`config.mk`:
```
export PLATFORM = ihp-sg13g2
export DESIGN_NAME = mips_cpu_pc_seq
export DESIGN_NICKNAME = d
export VERILOG_FILES = /design/src/rtl/mips_cpu_pkg.sv /design/src/rtl/mips_cpu_pc_seq.sv
export SDC_FILE = /design/constraint.sdc
export NUM_CORES = 1
export LEC_CHECK = 0
export BUFFER_PORTS_ARGS = -buffer_cell sg13g2_buf_2
export CAP_MARGIN = 20
export CORE_UTILIZATION = 48
export DETAILED_ROUTE_END_ITERATION = 8
export MAX_ROUTING_LAYER = Metal4
export PLACE_DENSITY = 0.81
export SETUP_SLACK_MARGIN = 0.02
export SLEW_MARGIN = 20
export SYNTH_ARGS = -nofsm -noshare
export SYNTH_HDL_FRONTEND = slang
export SYNTH_SLANG_ARGS = --single-unit
export TNS_END_PERCENT = 1
```
`constraint.sdc`:
```
create_clock -name clk -period 1.6 [get_ports clk]
set_clock_uncertainty 0.1 [all_clocks]
set_input_delay 0.16 -clock clk [delete_from_list [all_inputs] [get_ports clk]]
set_output_delay 0.16 -clock clk [all_outputs]
set_load 0.02 [all_outputs]
```
`src/rtl/mips_cpu_pkg.sv`:
```
// Shared types and defaults for the multi-cycle MIPS core's PC sequencing.
package mips_cpu_pkg;

  typedef logic [31:0] word_t;

  typedef enum logic [1:0] {
    SEQ    = 2'd0,
    SLOT   = 2'd1,
    HALTED = 2'd2
  } pc_state_t;

  localparam word_t DEFAULT_RESET_VECTOR = 32'hBFC0_0000;
  localparam word_t DEFAULT_HALT_ADDR    = 32'h0000_0000;

endpackage

```
`src/rtl/mips_cpu_pc_seq.sv`:
```
// PC sequencer: sequential fetch, branch-delay-slot redirects and halt-on-redirect detection.
module mips_cpu_pc_seq
  import mips_cpu_pkg::*;
#(
  parameter word_t RESET_VECTOR = DEFAULT_RESET_VECTOR,
  parameter word_t HALT_ADDR    = DEFAULT_HALT_ADDR
) (
  input  logic        clk,
  input  logic        rst_n,
  input  logic        instr_done,
  input  logic        redirect_valid,
  input  logic [31:0] redirect_target,
  output logic [31:0] pc,
  output logic        delay_slot,
  output logic        active,
  output logic        redirect_ack,
  output logic        slot_err,
  output logic [31:0] pending_target
);

  pc_state_t state_q, state_d;
  word_t     pc_q, pc_d;
  word_t     pending_q, pending_d;
  logic      ack_q, ack_d;
  logic      err_q, err_d;

  always_ff @(posedge clk) begin
    if (!rst_n) begin
      state_q   <= SEQ;
      pc_q      <= RESET_VECTOR;
      pending_q <= '0;
      ack_q     <= 1'b0;
      err_q     <= 1'b0;
    end else begin
      state_q   <= state_d;
      pc_q      <= pc_d;
      pending_q <= pending_d;
      ack_q     <= ack_d;
      err_q     <= err_d;
    end
  end

  always_comb begin
    state_d   = state_q;
    pc_d      = pc_q;
    pending_d = pending_q;
    ack_d     = 1'b0;
    err_d     = err_q;
    case (state_q)
      SEQ: begin
        if (instr_done) begin
          pc_d = pc_q + 32'd4;
          if (redirect_valid) begin
            pending_d = redirect_target & ~32'h3;
            state_d   = SLOT;
            ack_d     = 1'b1;
          end
        end
      end
      SLOT: begin
        // A branch sitting in the delay slot is dropped; the first target still wins.
        if (instr_done) begin
          pc_d      = pending_q;
          pending_d = '0;
          state_d   = (pending_q == HALT_ADDR) ? HALTED : SEQ;
          if (redirect_valid) err_d = 1'b1;
        end
      end
      default: begin
        state_d = HALTED;
      end
    endcase
  end

  assign pc             = pc_q;
  assign delay_slot     = (state_q == SLOT);
  assign active         = (state_q != HALTED);
  assign redirect_ack   = ack_q;
  assign slot_err       = err_q;
  assign pending_target = pending_q;

endmodule

```
`ihp-sg13g2_excerpts/config.mk`:
```
# Some lines of ihp-sg13g2/config.mk
# The design's config.mk overrides what is set with ?=.
export DONT_USE_CELLS += \
sg13g2_lgcp_1 \
sg13g2_sighold \
sg13g2_slgcp_1 \
sg13g2_dfrbp_2
export IO_PLACER_V ?= Metal2
export IO_PLACER_H ?= Metal3
export MIN_ROUTING_LAYER    ?= Metal2
export MAX_ROUTING_LAYER    ?= Metal5
```
`ihp-sg13g2_excerpts/tech.lef`:
```
# Some lines of ihp-sg13g2/lef/sg13g2_tech.lef
LAYER Metal1
  TYPE ROUTING ;
  DIRECTION HORIZONTAL ;
  PITCH 0.42 ;
  WIDTH 0.16 ;
END Metal1
LAYER Metal2
  TYPE ROUTING ;
  DIRECTION VERTICAL ;
  PITCH 0.48 ;
  WIDTH 0.20 ;
END Metal2
LAYER Metal3
  TYPE ROUTING ;
  DIRECTION HORIZONTAL ;
  PITCH 0.42 ;
  WIDTH 0.20 ;
END Metal3
LAYER Metal4
  TYPE ROUTING ;
  DIRECTION VERTICAL ;
  PITCH 0.48 ;
  WIDTH 0.20 ;
END Metal4
LAYER Metal5
  TYPE ROUTING ;
  DIRECTION HORIZONTAL ;
  PITCH 0.42 ;
  WIDTH 0.20 ;
END Metal5
# Some lines of ihp-sg13g2/lef/sg13g2_stdcell.lef
SITE CoreSite
  CLASS CORE ;
  SIZE 0.48 BY 3.78 ;
END CoreSite
```
`ihp-sg13g2_excerpts/setRC.tcl`:
```
# Some lines of ihp-sg13g2/setRC.tcl
# kohm/um and pF/um, for estimates until the routed wires are extracted.
set_layer_rc -layer Metal2 -resistance 2.53519E-03 -capacitance 1.69121E-04
set_layer_rc -layer Metal3 -resistance 1.54329E-03 -capacitance 1.82832E-04
set_layer_rc -layer Metal4 -resistance 6.31424E-04 -capacitance 1.66454E-04
set_layer_rc -layer Metal5 -resistance 6.84051E-04 -capacitance 8.57431E-05
set_wire_rc -signal -resistance 2.07259E-03 -capacitance 1.73072E-04
set_wire_rc -clock -resistance 2.48603E-03 -capacitance 1.44812E-04
```
`ihp-sg13g2_excerpts/cells.lib`:
```
/* Parts of the Liberty data used for synthesis and timing (excerpt, values as in the source). It
   holds, for a selection of cell families, the type with the most instances after synthesis (run
   1). Some cells of the worst setup path after layout (run 1) are included. Some of that path's
   arcs have their delay table, with only the index points near the path's slews and loads. The
   other tables are samples, cut to their first index points. Other cells, attributes and tables are
   omitted. */
/* ihp-sg13g2/lib/sg13g2_stdcell_typ_1p20V_25C.lib */
library (sg13g2_stdcell_typ_1p20V_25C) {
  delay_model : table_lookup;
  capacitive_load_unit (1,pf);
  leakage_power_unit : "1pW";
  time_unit : "1ns";
  voltage_unit : "1V";
  nom_temperature : 25;
  nom_voltage : 1.2;
  operating_conditions (sg13g2_stdcell_typ_1p20V_25C) {
    process : 1;
    temperature : 25;
    voltage : 1.2;
  }
  power_lut_template (POWER_7x7ds1) {
    variable_1 : input_transition_time;
    variable_2 : total_output_net_capacitance;
  }
  lu_table_template (TIMING_DELAY_7x7ds1) {
    variable_1 : input_net_transition;
    variable_2 : total_output_net_capacitance;
  }
  power_lut_template (passive_POWER_7x1ds1) {
    variable_1 : input_transition_time;
  }
  cell (sg13g2_and4_1) {
    area : 14.5152;
    pin (X) {
      direction : "output";
      function : "(A*B*C*D)";
      timing () {
        related_pin : "D";
        timing_sense : positive_unate;
        timing_type : combinational;
        cell_rise (TIMING_DELAY_7x7ds1) {
          index_1 ("0.174, 0.3294");
          index_2 ("0.001, 0.0234");
          values ( \
            "0.188147, 0.272422", \
            "0.219707, 0.306693" \
          );
        }
      }
    }
    pin (A) {
      direction : "input";
      capacitance : 0.00236977;
    }
    pin (B) {
      direction : "input";
      capacitance : 0.00249579;
    }
    pin (C) {
      direction : "input";
      capacitance : 0.00249119;
    }
    pin (D) {
      direction : "input";
      capacitance : 0.00249915;
    }
  }
  cell (sg13g2_dfrbpq_1) {
    area : 48.9888;
    cell_leakage_power : 510.516;
    pin (Q) {
      direction : "output";
      function : "IQ";
      timing () {
        related_pin : "CLK";
        timing_sense : non_unate;
        timing_type : rising_edge;
        cell_rise (TIMING_DELAY_7x7ds1) {
          index_1 ("0.0186, 0.0966, 0.174");
          index_2 ("0.001, 0.0234, 0.039");
          values ( \
            "0.156312, 0.221556, 0.264872", \
            "0.193883, 0.259702, 0.303134", \
            "0.219552, 0.28525, 0.328671" \
          );
        }
      }
    }
    pin (CLK) {
      direction : "input";
      capacitance : 0.00276968;
      internal_power () {
        rise_power (passive_POWER_7x1ds1) {
          index_1 ("0.0186, 0.0966");
          values ( \
            "0.0110468, 0.0106605" \
          );
        }
      }
    }
    pin (D) {
      direction : "input";
      capacitance : 0.00141962;
    }
    pin (RESET_B) {
      direction : "input";
      capacitance : 0.00508666;
    }
    ff (IQ,IQN) {
      clear : "RESET_B'";
      clocked_on : "CLK";
      next_state : "D";
    }
  }
  cell (sg13g2_inv_1) {
    area : 5.4432;
    cell_leakage_power : 63.0032;
    pin (Y) {
      direction : "output";
      function : "!(A)";
    }
    pin (A) {
      direction : "input";
      capacitance : 0.00286745;
    }
  }
  cell (sg13g2_nand4_1) {
    area : 10.8864;
    pin (Y) {
      direction : "output";
      function : "!(A*B*C*D)";
      timing () {
        related_pin : "A";
        timing_sense : negative_unate;
        timing_type : combinational;
        cell_fall (TIMING_DELAY_7x7ds1) {
          index_1 ("0.0966, 0.174, 0.3294");
          index_2 ("0.001, 0.0234");
          values ( \
            "0.0832838, 0.269501", \
            "0.101703, 0.302745", \
            "0.128065, 0.362824" \
          );
        }
      }
    }
    pin (A) {
      direction : "input";
      capacitance : 0.00287103;
    }
    pin (B) {
      direction : "input";
      capacitance : 0.00301034;
    }
    pin (C) {
      direction : "input";
      capacitance : 0.00302907;
    }
    pin (D) {
      direction : "input";
      capacitance : 0.00299934;
    }
  }
  cell (sg13g2_nor3_1) {
    area : 9.072;
    pin (Y) {
      direction : "output";
      function : "!(A+B+C)";
      timing () {
        related_pin : "C";
        timing_sense : negative_unate;
        timing_type : combinational;
        cell_fall (TIMING_DELAY_7x7ds1) {
          index_1 ("0.0186, 0.0966, 0.174");
          index_2 ("0.001, 0.0234");
          values ( \
            "0.0238641, 0.073307", \
            "0.0474234, 0.119443", \
            "0.0598103, 0.153787" \
          );
        }
      }
    }
    pin (A) {
      direction : "input";
      capacitance : 0.00301098;
    }
    pin (B) {
      direction : "input";
      capacitance : 0.00302226;
    }
    pin (C) {
      direction : "input";
      capacitance : 0.00289876;
    }
  }
  cell (sg13g2_nor4_1) {
    area : 10.8864;
    pin (Y) {
      direction : "output";
      function : "!(A+B+C+D)";
      timing () {
        related_pin : "B";
        timing_sense : negative_unate;
        timing_type : combinational;
        cell_rise (TIMING_DELAY_7x7ds1) {
          index_1 ("0.0186, 0.0966");
          index_2 ("0.001, 0.0234, 0.039");
          values ( \
            "0.110973, 0.377816, 0.561058", \
            "0.136035, 0.404107, 0.587948" \
          );
        }
      }
    }
    pin (A) {
      direction : "input";
      capacitance : 0.00298675;
    }
    pin (B) {
      direction : "input";
      capacitance : 0.003003;
    }
    pin (C) {
      direction : "input";
      capacitance : 0.00297233;
    }
    pin (D) {
      direction : "input";
      capacitance : 0.00283259;
    }
  }
  cell (sg13g2_nor4_2) {
    area : 21.7728;
    pin (Y) {
      direction : "output";
      function : "!(A+B+C+D)";
      timing () {
        related_pin : "B";
        timing_sense : negative_unate;
        timing_type : combinational;
        cell_rise (TIMING_DELAY_7x7ds1) {
          index_1 ("0.174, 0.3294, 0.6408");
          index_2 ("0.001, 0.0468, 0.078");
          values ( \
            "0.148284, 0.429142, 0.614416", \
            "0.171035, 0.469407, 0.655678", \
            "0.198486, 0.541047, 0.735455" \
          );
        }
      }
    }
    pin (A) {
      direction : "input";
      capacitance : 0.00575888;
    }
    pin (B) {
      direction : "input";
      capacitance : 0.00571716;
    }
    pin (C) {
      direction : "input";
      capacitance : 0.00567206;
    }
    pin (D) {
      direction : "input";
      capacitance : 0.00553397;
    }
  }
  cell (sg13g2_o21ai_1) {
    area : 9.072;
    cell_leakage_power : 126.64;
    pin (Y) {
      direction : "output";
      function : "!((A1+A2)*B1)";
      internal_power () {
        related_pin : "B1";
        rise_power (POWER_7x7ds1) {
          index_1 ("0.0186, 0.0966, 0.174");
          index_2 ("0.001, 0.0234");
          values ( \
            "0.00172614, 0.00224959", \
            "0.00156982, 0.00200902", \
            "0.00172095, 0.00186158" \
          );
        }
      }
    }
    pin (A1) {
      direction : "input";
      capacitance : 0.00337155;
    }
    pin (A2) {
      direction : "input";
      capacitance : 0.0033406;
    }
    pin (B1) {
      direction : "input";
      capacitance : 0.00320963;
    }
  }
}
```
The excerpt's cells in the synthesized netlist (run 1)
{ "synth_cell_usage": {"columns": ["cell", "n", "area_um2"], "rows": [
  ["dfrbpq_1", 64, 3135.3],
  ["inv_1", 42, 228.6],
  ["o21ai_1", 39, 353.8],
  ["nor3_1", 16, 145.2],
  ["nand4_1", 14, 152.4],
  ["nor4_1", 14, 152.4],
  ["nor4_2", 2, 43.5],
  ["and4_1", 2, 29.0],
  ["types not in the excerpt (25)", 187, 1887.6],
  ["total", 380, 6127.8]
]} }

Slew, load and delay along the final worst setup path (run 1)
With extracted wires. A load is pins plus wire; the timer also models wire resistance, so a delay can differ from the table's value at that load.
{ "layout_launch": {"path_type": "register to register", "launch_clk_at_ns": 0.3246} }
{ "layout_arcs": {"columns": ["cell", "arc", "edge_in_out", "wire_delay_in_ns", "input_transition_ns", "output_load_pF", "cell_delay_ns", "t_out_ns"], "rows": [
  ["dfrbpq_1", "CLK->Q", "rise->rise", 0.0000, 0.0315, 0.0350, 0.2598, 0.5844],
  ["nand4_1", "A->Y", "rise->fall", 0.0003, 0.1470, 0.0204, 0.2646, 0.8493],
  ["nor4_2", "B->Y", "fall->rise", 0.0003, 0.2587, 0.0250, 0.3123, 1.1619],
  ["and4_1", "D->X", "rise->rise", 0.0005, 0.2694, 0.0091, 0.2386, 1.4010],
  ["nor3_1", "C->Y", "rise->fall", 0.0001, 0.0623, 0.0048, 0.0475, 1.4485],
  ["nor4_1", "B->Y", "fall->rise", 0.0000, 0.0530, 0.0026, 0.1413, 1.5898]
]} }
{ "layout_path_end": {"arrival_ns": 1.5898, "t_required_ns": 1.6858, "path_slack_ns": 0.0959} }

==> metrics.log, run 1 <==
[metrics] max-fanout violation count: 1
[metrics] Max Cap Viol: 0
[metrics] proportion of layout cells with a drive suffix above 1: 20.9%
[metrics] wire length of the first global-routing pass: 24300 microns
[metrics] WL/cell: 25.7 microns
[metrics] DR iter-0 viols: 381
[metrics] post-detail-place hpwl: 12000 microns
[metrics] grt Metal3 use: 14.1%
[metrics] Final Net Count: 646
[metrics] routed wire length: 15600 microns
[metrics] cell area after technology mapping: 0.00613 sq mm
[metrics] clk root buf: sg13g2_buf_4
[metrics] number of diodes added for antenna fixing: 0
[metrics] Inst Count DP: 557
[metrics] vias per std cell: 6.09
[metrics] Min-Delay Path Class: flop to flop
[metrics] Die Width: 148 microns
[metrics] simple logic cell fraction of the synthesized area: 21.0%
[metrics] number of clock buffers inserted by TritonCTS: 17
[metrics] peak supply drop: 6.16 mV
[metrics] number of distinct library cells after synthesis: 33
[metrics] Non-Filler Instances: 608
[metrics] mean cell area of the mapped netlist: 16.1 sq um
[metrics] number of vias in the routed layout: 3700
[metrics] post-synth top area cell: sg13g2_dfrbpq_1
[metrics] capturing element type of the critical path: flop
[metrics] busiest grt layer: Metal2
[metrics] gr usage total: 13.6%
[metrics] pin count of the biggest net entering global routing: 17
[metrics] XOR/XNOR Fraction of Synth Area: 0%
[metrics] Skew-Pair Late Insertion Delay: 0.33 ns
[metrics] iteration count of the initial detailed-routing pass: 5
[metrics] input/output buffers: 97
[metrics] layout overhead on the synthesized area: 38.6%
[metrics] GR Metal2 Demand/Resource: 26.3%
[metrics] sequential area share after synthesis: 51.2%
[metrics] final hold violation count: 0
[metrics] gate count after technology mapping: 380
[metrics] Clock Pin Slew Worst Setup and Hold Paths: 0.03 ns
[metrics] y dimension of the die: 148 microns
[metrics] warnings from Yosys: 1
[metrics] leakage power: 289 nW
[metrics] Tapcell Cnt: 0
[metrics] post-route DRC violation count: 0
[metrics] result of the run: complete, but fails checks
[metrics] worst slew pin tran: 0.299 ns
[metrics] Antenna Nets Post-Route: 0
[metrics] via count of the first global-routing pass: 3663
[metrics] total count of max-transition violations in the final report: 0
[metrics] main combinational cell family by area after synthesis: simple AND/OR/NAND/NOR gates
[metrics] total number of placement rows: 29
[metrics] total of flip-flops plus latches after synthesis: 64
[metrics] Commonest cells post-synth: sg13g2_dfrbpq_1 (64), sg13g2_inv_1 (42), sg13g2_o21ai_1 (39)
[metrics] sum of overflow across all layers after global routing: 0
[metrics] Finish-stage setup viols: 0
[metrics] Std-Cell Core Area: 0.0123 sq mm
[metrics] Critical Path RT: 1.69 ns
[metrics] Compound-Gate Fraction of Synth Area: 18.0%
[metrics] Cells on Worst Hold Path: 2
[metrics] beginning of the worst hold path: slot_err
[metrics] placement-stage cell area: 0.00754 sq mm
[metrics] violations in the final reports: fanout limit
[metrics] dominant synthesized flop cell: sg13g2_dfrbpq_1
[metrics] filler instances: 616
[metrics] launching instance or port of the critical path: pc[2]
[metrics] multiplexer area fraction after synthesis: 1.21%
[metrics] unrepaired setup endpoints after global routing: true
[metrics] number of sinks handled by clock tree synthesis: 64
[metrics] num ports: 104
[metrics] Worst Setup Start Kind: flop
[metrics] highest clock rate: 0.665 GHz
[metrics] fraction of post-synthesis cell area in the top cell type by area: 51.2%
[metrics] worst r2r src: pc[2]
[metrics] worst reg-to-reg path cell count: 5
[metrics] Setup Crit Path Kind: flop to flop
[metrics] time the worst path needs with I/O delays and setup: 1.50 ns
[metrics] Placer Congestion: 0.680
[metrics] WP data arrival: 1.59 ns
[metrics] CTS tree: done
[metrics] initial core utilization: 49.8%
[metrics] H-tree depth reported by CTS: 4
[metrics] final standard cell area without fillers: 0.00849 sq mm
[metrics] number of antenna violations at the first check in global routing: 0
[metrics] share of the cycle needed by the critical path after routing: 94.0%
[metrics] Metal4 track demand over resource in global routing: 0.190%
[metrics] Power per Cell Area: 459 mW/mm^2
[metrics] maximum fanout count along the critical path: 8
[metrics] maximum clock insertion buffer count: 2
[metrics] Slew Limit Headroom: 88.1%
[metrics] ranking of synthesized cells by area: sg13g2_dfrbpq_1 (51%), sg13g2_o21ai_1 (5.8%), sg13g2_a22oi_1 (5.7%)
[metrics] Die ar.: 0.0219 sq mm
[metrics] cell with the most instances after synthesis: sg13g2_dfrbpq_1
[layer usage]
metal / part of all wire [%] / routed length (microns)
Metal3: 41 / 6450
Metal5: 0 / 0
Metal2: 52 / 8090
Metal4: 6.9 / 1080
[layout make-up]
cell class              instances  area [sq um]  share of cell area, %
inverters                      42           229                   2.69
flip-flops and latches         64          3140                   36.9
tie cells                      68           494                   5.81
multi-input cells             242          2480                   29.2
clock buffers                  17           392                   4.61
repair buffers                175          1770                   20.8
[where the power goes]
part	internal, mW	total [mW]	switching (mW)
registers	2.24	2.30	0.0587
clock network	0.751	1.18	0.427
logic	0.180	0.422	0.242
total	3.17	3.90	0.728
[layout by cell type (no fill, tap or decap), types with 3 or more instances in the layout]
master	n
sg13g2_tiehi	64
sg13g2_nor3_1	16
sg13g2_mux2_1	3
sg13g2_nor4_1	13
sg13g2_nor2b_1	3
sg13g2_nand2b_1	6
sg13g2_o21ai_1	39
sg13g2_and2_1	10
sg13g2_nand4_1	14
sg13g2_buf_8	16
sg13g2_nand3_1	9
sg13g2_inv_1	42
sg13g2_a22oi_1	32
sg13g2_dfrbpq_1	64
sg13g2_tielo	4
sg13g2_nand2_1	17
sg13g2_buf_4	3
sg13g2_nor2_1	23
sg13g2_buf_2	101
sg13g2_a21oi_1	15
sg13g2_nor4_2	3
sg13g2_a221oi_1	14
sg13g2_a21o_1	5
sg13g2_buf_1	39
sg13g2_and3_1	6
sg13g2_dlygate4sd3_1	33
sg13g2_or4_1	3
[sequential cells by signal, indices dropped and copies added, names as in the netlist]
name and cells:
state_q 2, redirect_ack 1, pc 30, pending_target 30
slot_err 1
[path summary, 6_finish.rpt]
path                            slack [ns]  endpoint
worst max register to register         0.1    pc[16]
worst min register to register        0.18  slot_err
worst min-delay path                  0.18  slot_err
worst max-delay path                   0.1    pc[16]
[critical path: stages, from the launching register on]
cell and delay (ns):
sg13g2_dfrbpq_1 0.26, sg13g2_nand4_1 0.26, sg13g2_nor4_2 0.31, sg13g2_and4_1 0.24, sg13g2_nor3_1 0.05, sg13g2_nor4_1 0.14
[kinds of logic after synthesis]
group | Yosys count
other cells | 2
mux | 4
flops | 64
simple gates | 133
buf+inv | 72
compound gates | 105
[stage by stage]
step / worst slack (ns) / hold slack [ns] / setup TNS (ns) / total power, mW / util [%]
2_1_floorplan: 0.162 / 0.180 / 0 / 2.52 / -
3_3_place_gp: 0.127 / 0.173 / 0 / 2.67 / 61.2
3_5_place_dp: 0.0564 / 0.178 / 0 / 2.68 / 61.2
4_1_cts: 0.0400 / 0.187 / 0 / 3.91 / 68.8
5_1_grt: -0.000421 / 0.200 / -0.000421 / 4.04 / 69.0
6_report: 0.0959 / 0.182 / 0 / 3.90 / 69.0
[what timing repair did]
action                     CTS  global route
resized for setup            0             1
hold buffers                33             0
setup endpoints to repair    0             7
setup buffers                0             1
hold endpoints to repair    36             0
(Power assumes the default switching activity.)
==> run 2: changes to the inputs <==
- PLACE_DENSITY: 0.81 -> 0.74
==> run 2 against run 1 <==
  * Register-to-register slack better by 0.03 ns
  * The flow still finishes with violations (fanout limit)
  * Via count is 2.4% lower
  * Utilization is 0.24 points higher
  * Final area is 0.34% higher
  * Routed wire length is 3.1% higher
  * Worst setup slack better by 0.031 ns
==> metrics.log, run 2 (synthesis results as in run 1) <==
[metrics] result of the run: complete, but fails checks
[metrics] violations in the final reports: fanout limit
[metrics] Setup Crit Path Kind: flop to flop
[metrics] Clock Pin Slew Worst Setup and Hold Paths: 0.03 ns (about the same)
[metrics] Comb pwr share: 10.6% (-0.2 points)
[metrics] DR iter-0 viols: 282 (-26%)
[metrics] y dimension of the die: 148 microns (unchanged)
[metrics] Die ar.: 0.0219 sq mm (unchanged)
[metrics] worst slew pin tran: 0.282 ns (-0.0166 ns)
[metrics] Final Net Count: 650 (+0.62%)
[metrics] area of the multi-input gates: 0.00248 sq mm (unchanged)
[metrics] proportion of layout cells with a drive suffix above 1: 20.4% (-0.46 points)
[metrics] cell mode on critical path: sg13g2_o21ai_1
[metrics] routed wire length: 16100 microns (+3.1%)
[metrics] Skew-Pair Late Insertion Delay: 0.34 ns (about the same)
[metrics] Power per Cell Area: 462 mW/mm^2 (+0.61%)
[metrics] gr usage total: 14.2% (+0.63 points)
[metrics] number of antenna violations at the first check in global routing: 0 (unchanged)
[metrics] worst reg-to-reg path cell count: 7 (+2)
[metrics] WL/cell: 26.3 microns (+2.4%)
[metrics] most common cell after layout, fill and taps aside: sg13g2_buf_2
[metrics] pin count of the biggest net entering global routing: 17 (unchanged)
[metrics] sum of internal, switching and leakage power: 3.94 mW (+0.95%)
[metrics] post-route DRC violation count: 0 (unchanged)
[metrics] post-detail-place hpwl: 11800 microns (-1.8%)
[metrics] initial core utilization: 49.8% (unchanged)
[metrics] Tapcell Cnt: 0 (unchanged)
[metrics] leakage power: 287 nW (-0.63%)
[metrics] Placer Congestion: 0.655 (-3.7%)
[metrics] final hold violation count: 0 (unchanged)
[metrics] Max Cap Viol: 0 (unchanged)
[metrics] iteration count of the initial detailed-routing pass: 4 (-1)
[metrics] share of the core filled with cells in the final layout: 69.2% (+0.24 points)
[metrics] CP max stage cell: sg13g2_dfrbpq_1
[metrics] share of power burned in the clock network: 30.9% (+0.7 points)
[metrics] sequential fraction of design power: 58.5% (-0.5 points)
[metrics] Psw: 762 uW (+4.6%)
[metrics] buffer and inverter count on the worst path: 2 (+2)
[metrics] total count of max-transition violations in the final report: 0 (unchanged)
[metrics] time the worst path needs with I/O delays and setup: 1.47 ns (-0.0313 ns)
[metrics] Die Width: 148 microns (unchanged)
[metrics] number of clock buffers inserted by TritonCTS: 17 (unchanged)
[metrics] layout overhead on the synthesized area: 39.0%
[metrics] max-fanout violation count: 1 (unchanged)
[metrics] sum of overflow across all layers after global routing: 0 (unchanged)
[metrics] Worst R2R Setup Slack: 0.13 ns (+0.03 ns)
[metrics] switching part of the total: 19.3% (+0.68 points)
[metrics] highest clock rate: 0.679 GHz (+2.1%)
[metrics] Std-Cell Core Area: 0.0123 sq mm (unchanged)
[metrics] worst r2r src: pc[2]
[metrics] area taken by flip-flops and latches: 0.00314 sq mm (unchanged)
[metrics] Cells on Worst Hold Path: 2 (unchanged)
[metrics] via count of the first global-routing pass: 3527 (-3.7%)
[metrics] num ports: 104 (unchanged)
[metrics] Worst Setup Start Kind: flop
[metrics] internal power contribution: 3.18 mW (+0.10%)
[metrics] share of the cycle needed by the critical path after routing: 92.1% (-2.0 points)
[metrics] filler instances: 616 (unchanged)
[metrics] beginning of the worst hold path: slot_err
[metrics] WP data arrival: 1.58 ns (about the same)
[metrics] capturing element type of the critical path: flop
[metrics] Cell Chain, Critical Path: and4_1, nand4_1, buf_2, buf_1, nor4_1, o21ai_1, o21ai_1
[metrics] maximum fanout count along the critical path: 8 (unchanged)
[metrics] Crit path max-delay family: simple AND/OR/NAND/NOR gates
[metrics] Slew Limit Headroom: 88.8% (+0.66 points)
[metrics] Sum Neg Setup Slack: 0 ns (unchanged)
[metrics] unrepaired setup endpoints after global routing: true
[metrics] maximum clock insertion buffer count: 2 (unchanged)
[metrics] worst hold path endpoint: slot_err
[metrics] wire length of the first global-routing pass: 24700 microns (+1.6%)
[metrics] Antenna Nets Post-Route: 0 (unchanged)
[metrics] number of sinks handled by clock tree synthesis: 64 (unchanged)
[metrics] post-placement worst setup slack: 0.0652 ns (+0.00878 ns)
[metrics] clk root buf: sg13g2_buf_4
[metrics] worst reg2reg endpoint: pc[25]
[metrics] H-tree depth reported by CTS: 4 (unchanged)
[metrics] peak supply drop: 7.80 mV (+27%)
[metrics] longest individual stage delay on the worst path: 0.26 ns (-0.05 ns)
[metrics] Min-Delay Path Class: flop to flop
[metrics] number of vias in the routed layout: 3611 (-2.4%)
[metrics] Finish-stage setup viols: 0 (unchanged)
[metrics] vias per std cell: 5.90 (-3.0%)
[metrics] worst-case setup margin in the final layout: 0.127 ns (+0.0313 ns)
[metrics] input/output buffers: 97 (unchanged)
[metrics] number of diodes added for antenna fixing: 0 (unchanged)
[metrics] final worst hold slack: 0.187 ns (+0.00487 ns)
[metrics] commonest cells after routing, fill and taps aside: sg13g2_buf_2 (100), sg13g2_dfrbpq_1 (64), sg13g2_tiehi (64), sg13g2_buf_1 (45), sg13g2_inv_1 (42)
[metrics] total number of placement rows: 29 (unchanged)
[metrics] Critical Path RT: 1.70 ns (about the same)
[metrics] CTS tree: done
## run 2: worst max-delay path by stage
stage          cells past startpoint   start     end
4_1_cts                            6   pc[3]  pc[29]
6_report                           7   pc[2]  pc[25]
3_5_place_dp                       6   pc[3]  pc[29]
5_1_grt                            6   pc[3]  pc[30]
3_3_place_gp                       6  pc[22]  pc[29]
2_1_floorplan                      7   pc[2]  pc[30]
## run 2: layout make-up
type	count	share of cell area (%)
inverter	42	2.68
tie	68	5.79
sequential	64	36.8
timing repair buffer	179	21.1
multi-input combinational	242	29.1
clock buffer	17	4.60
## run 2: worst register-to-register path, stage delays in order, from the launching register on
cell             delay (ns)
sg13g2_dfrbpq_1        0.26
sg13g2_and4_1          0.20
sg13g2_nand4_1         0.11
sg13g2_buf_2           0.12
sg13g2_buf_1           0.15
sg13g2_nor4_1          0.20
sg13g2_o21ai_1         0.10
sg13g2_o21ai_1         0.10
## run 2: metrics by stage
step / cell area (sq um) / cells
3_3_place_gp: 7560 / 560
3_5_place_dp: 7560 / 560
6_report: 8520 / 612
5_1_grt: 8520 / 612
2_1_floorplan: 6610 / 446
4_1_cts: 8500 / 610
## run 2: layer usage
metal   up-vias  wire length [microns]  global-route usage, %
Metal2     1629                   8290                   26.1
Metal3      164                   6820                   15.4
Metal4        0                    990                  0.800
Metal5        -                      0                      -
Metal1     1818                      -                      -
## run 2: power groups by stage
stage	clock, mW	sequential [mW]	combinational (mW)
CTS	1.23	2.30	0.410
floorplan	0	2.35	0.170
detailed placement	0	2.32	0.359
finish	1.22	2.30	0.417
global placement	0	2.32	0.352
global route	1.30	2.31	0.459
## run 2: repair_timing
action,CTS,global route
setup buffers,0,2
hold buffers,33,0
gates resized for setup,0,1
hold endpoints to repair,34,0
endpoints found under the setup margin,0,8
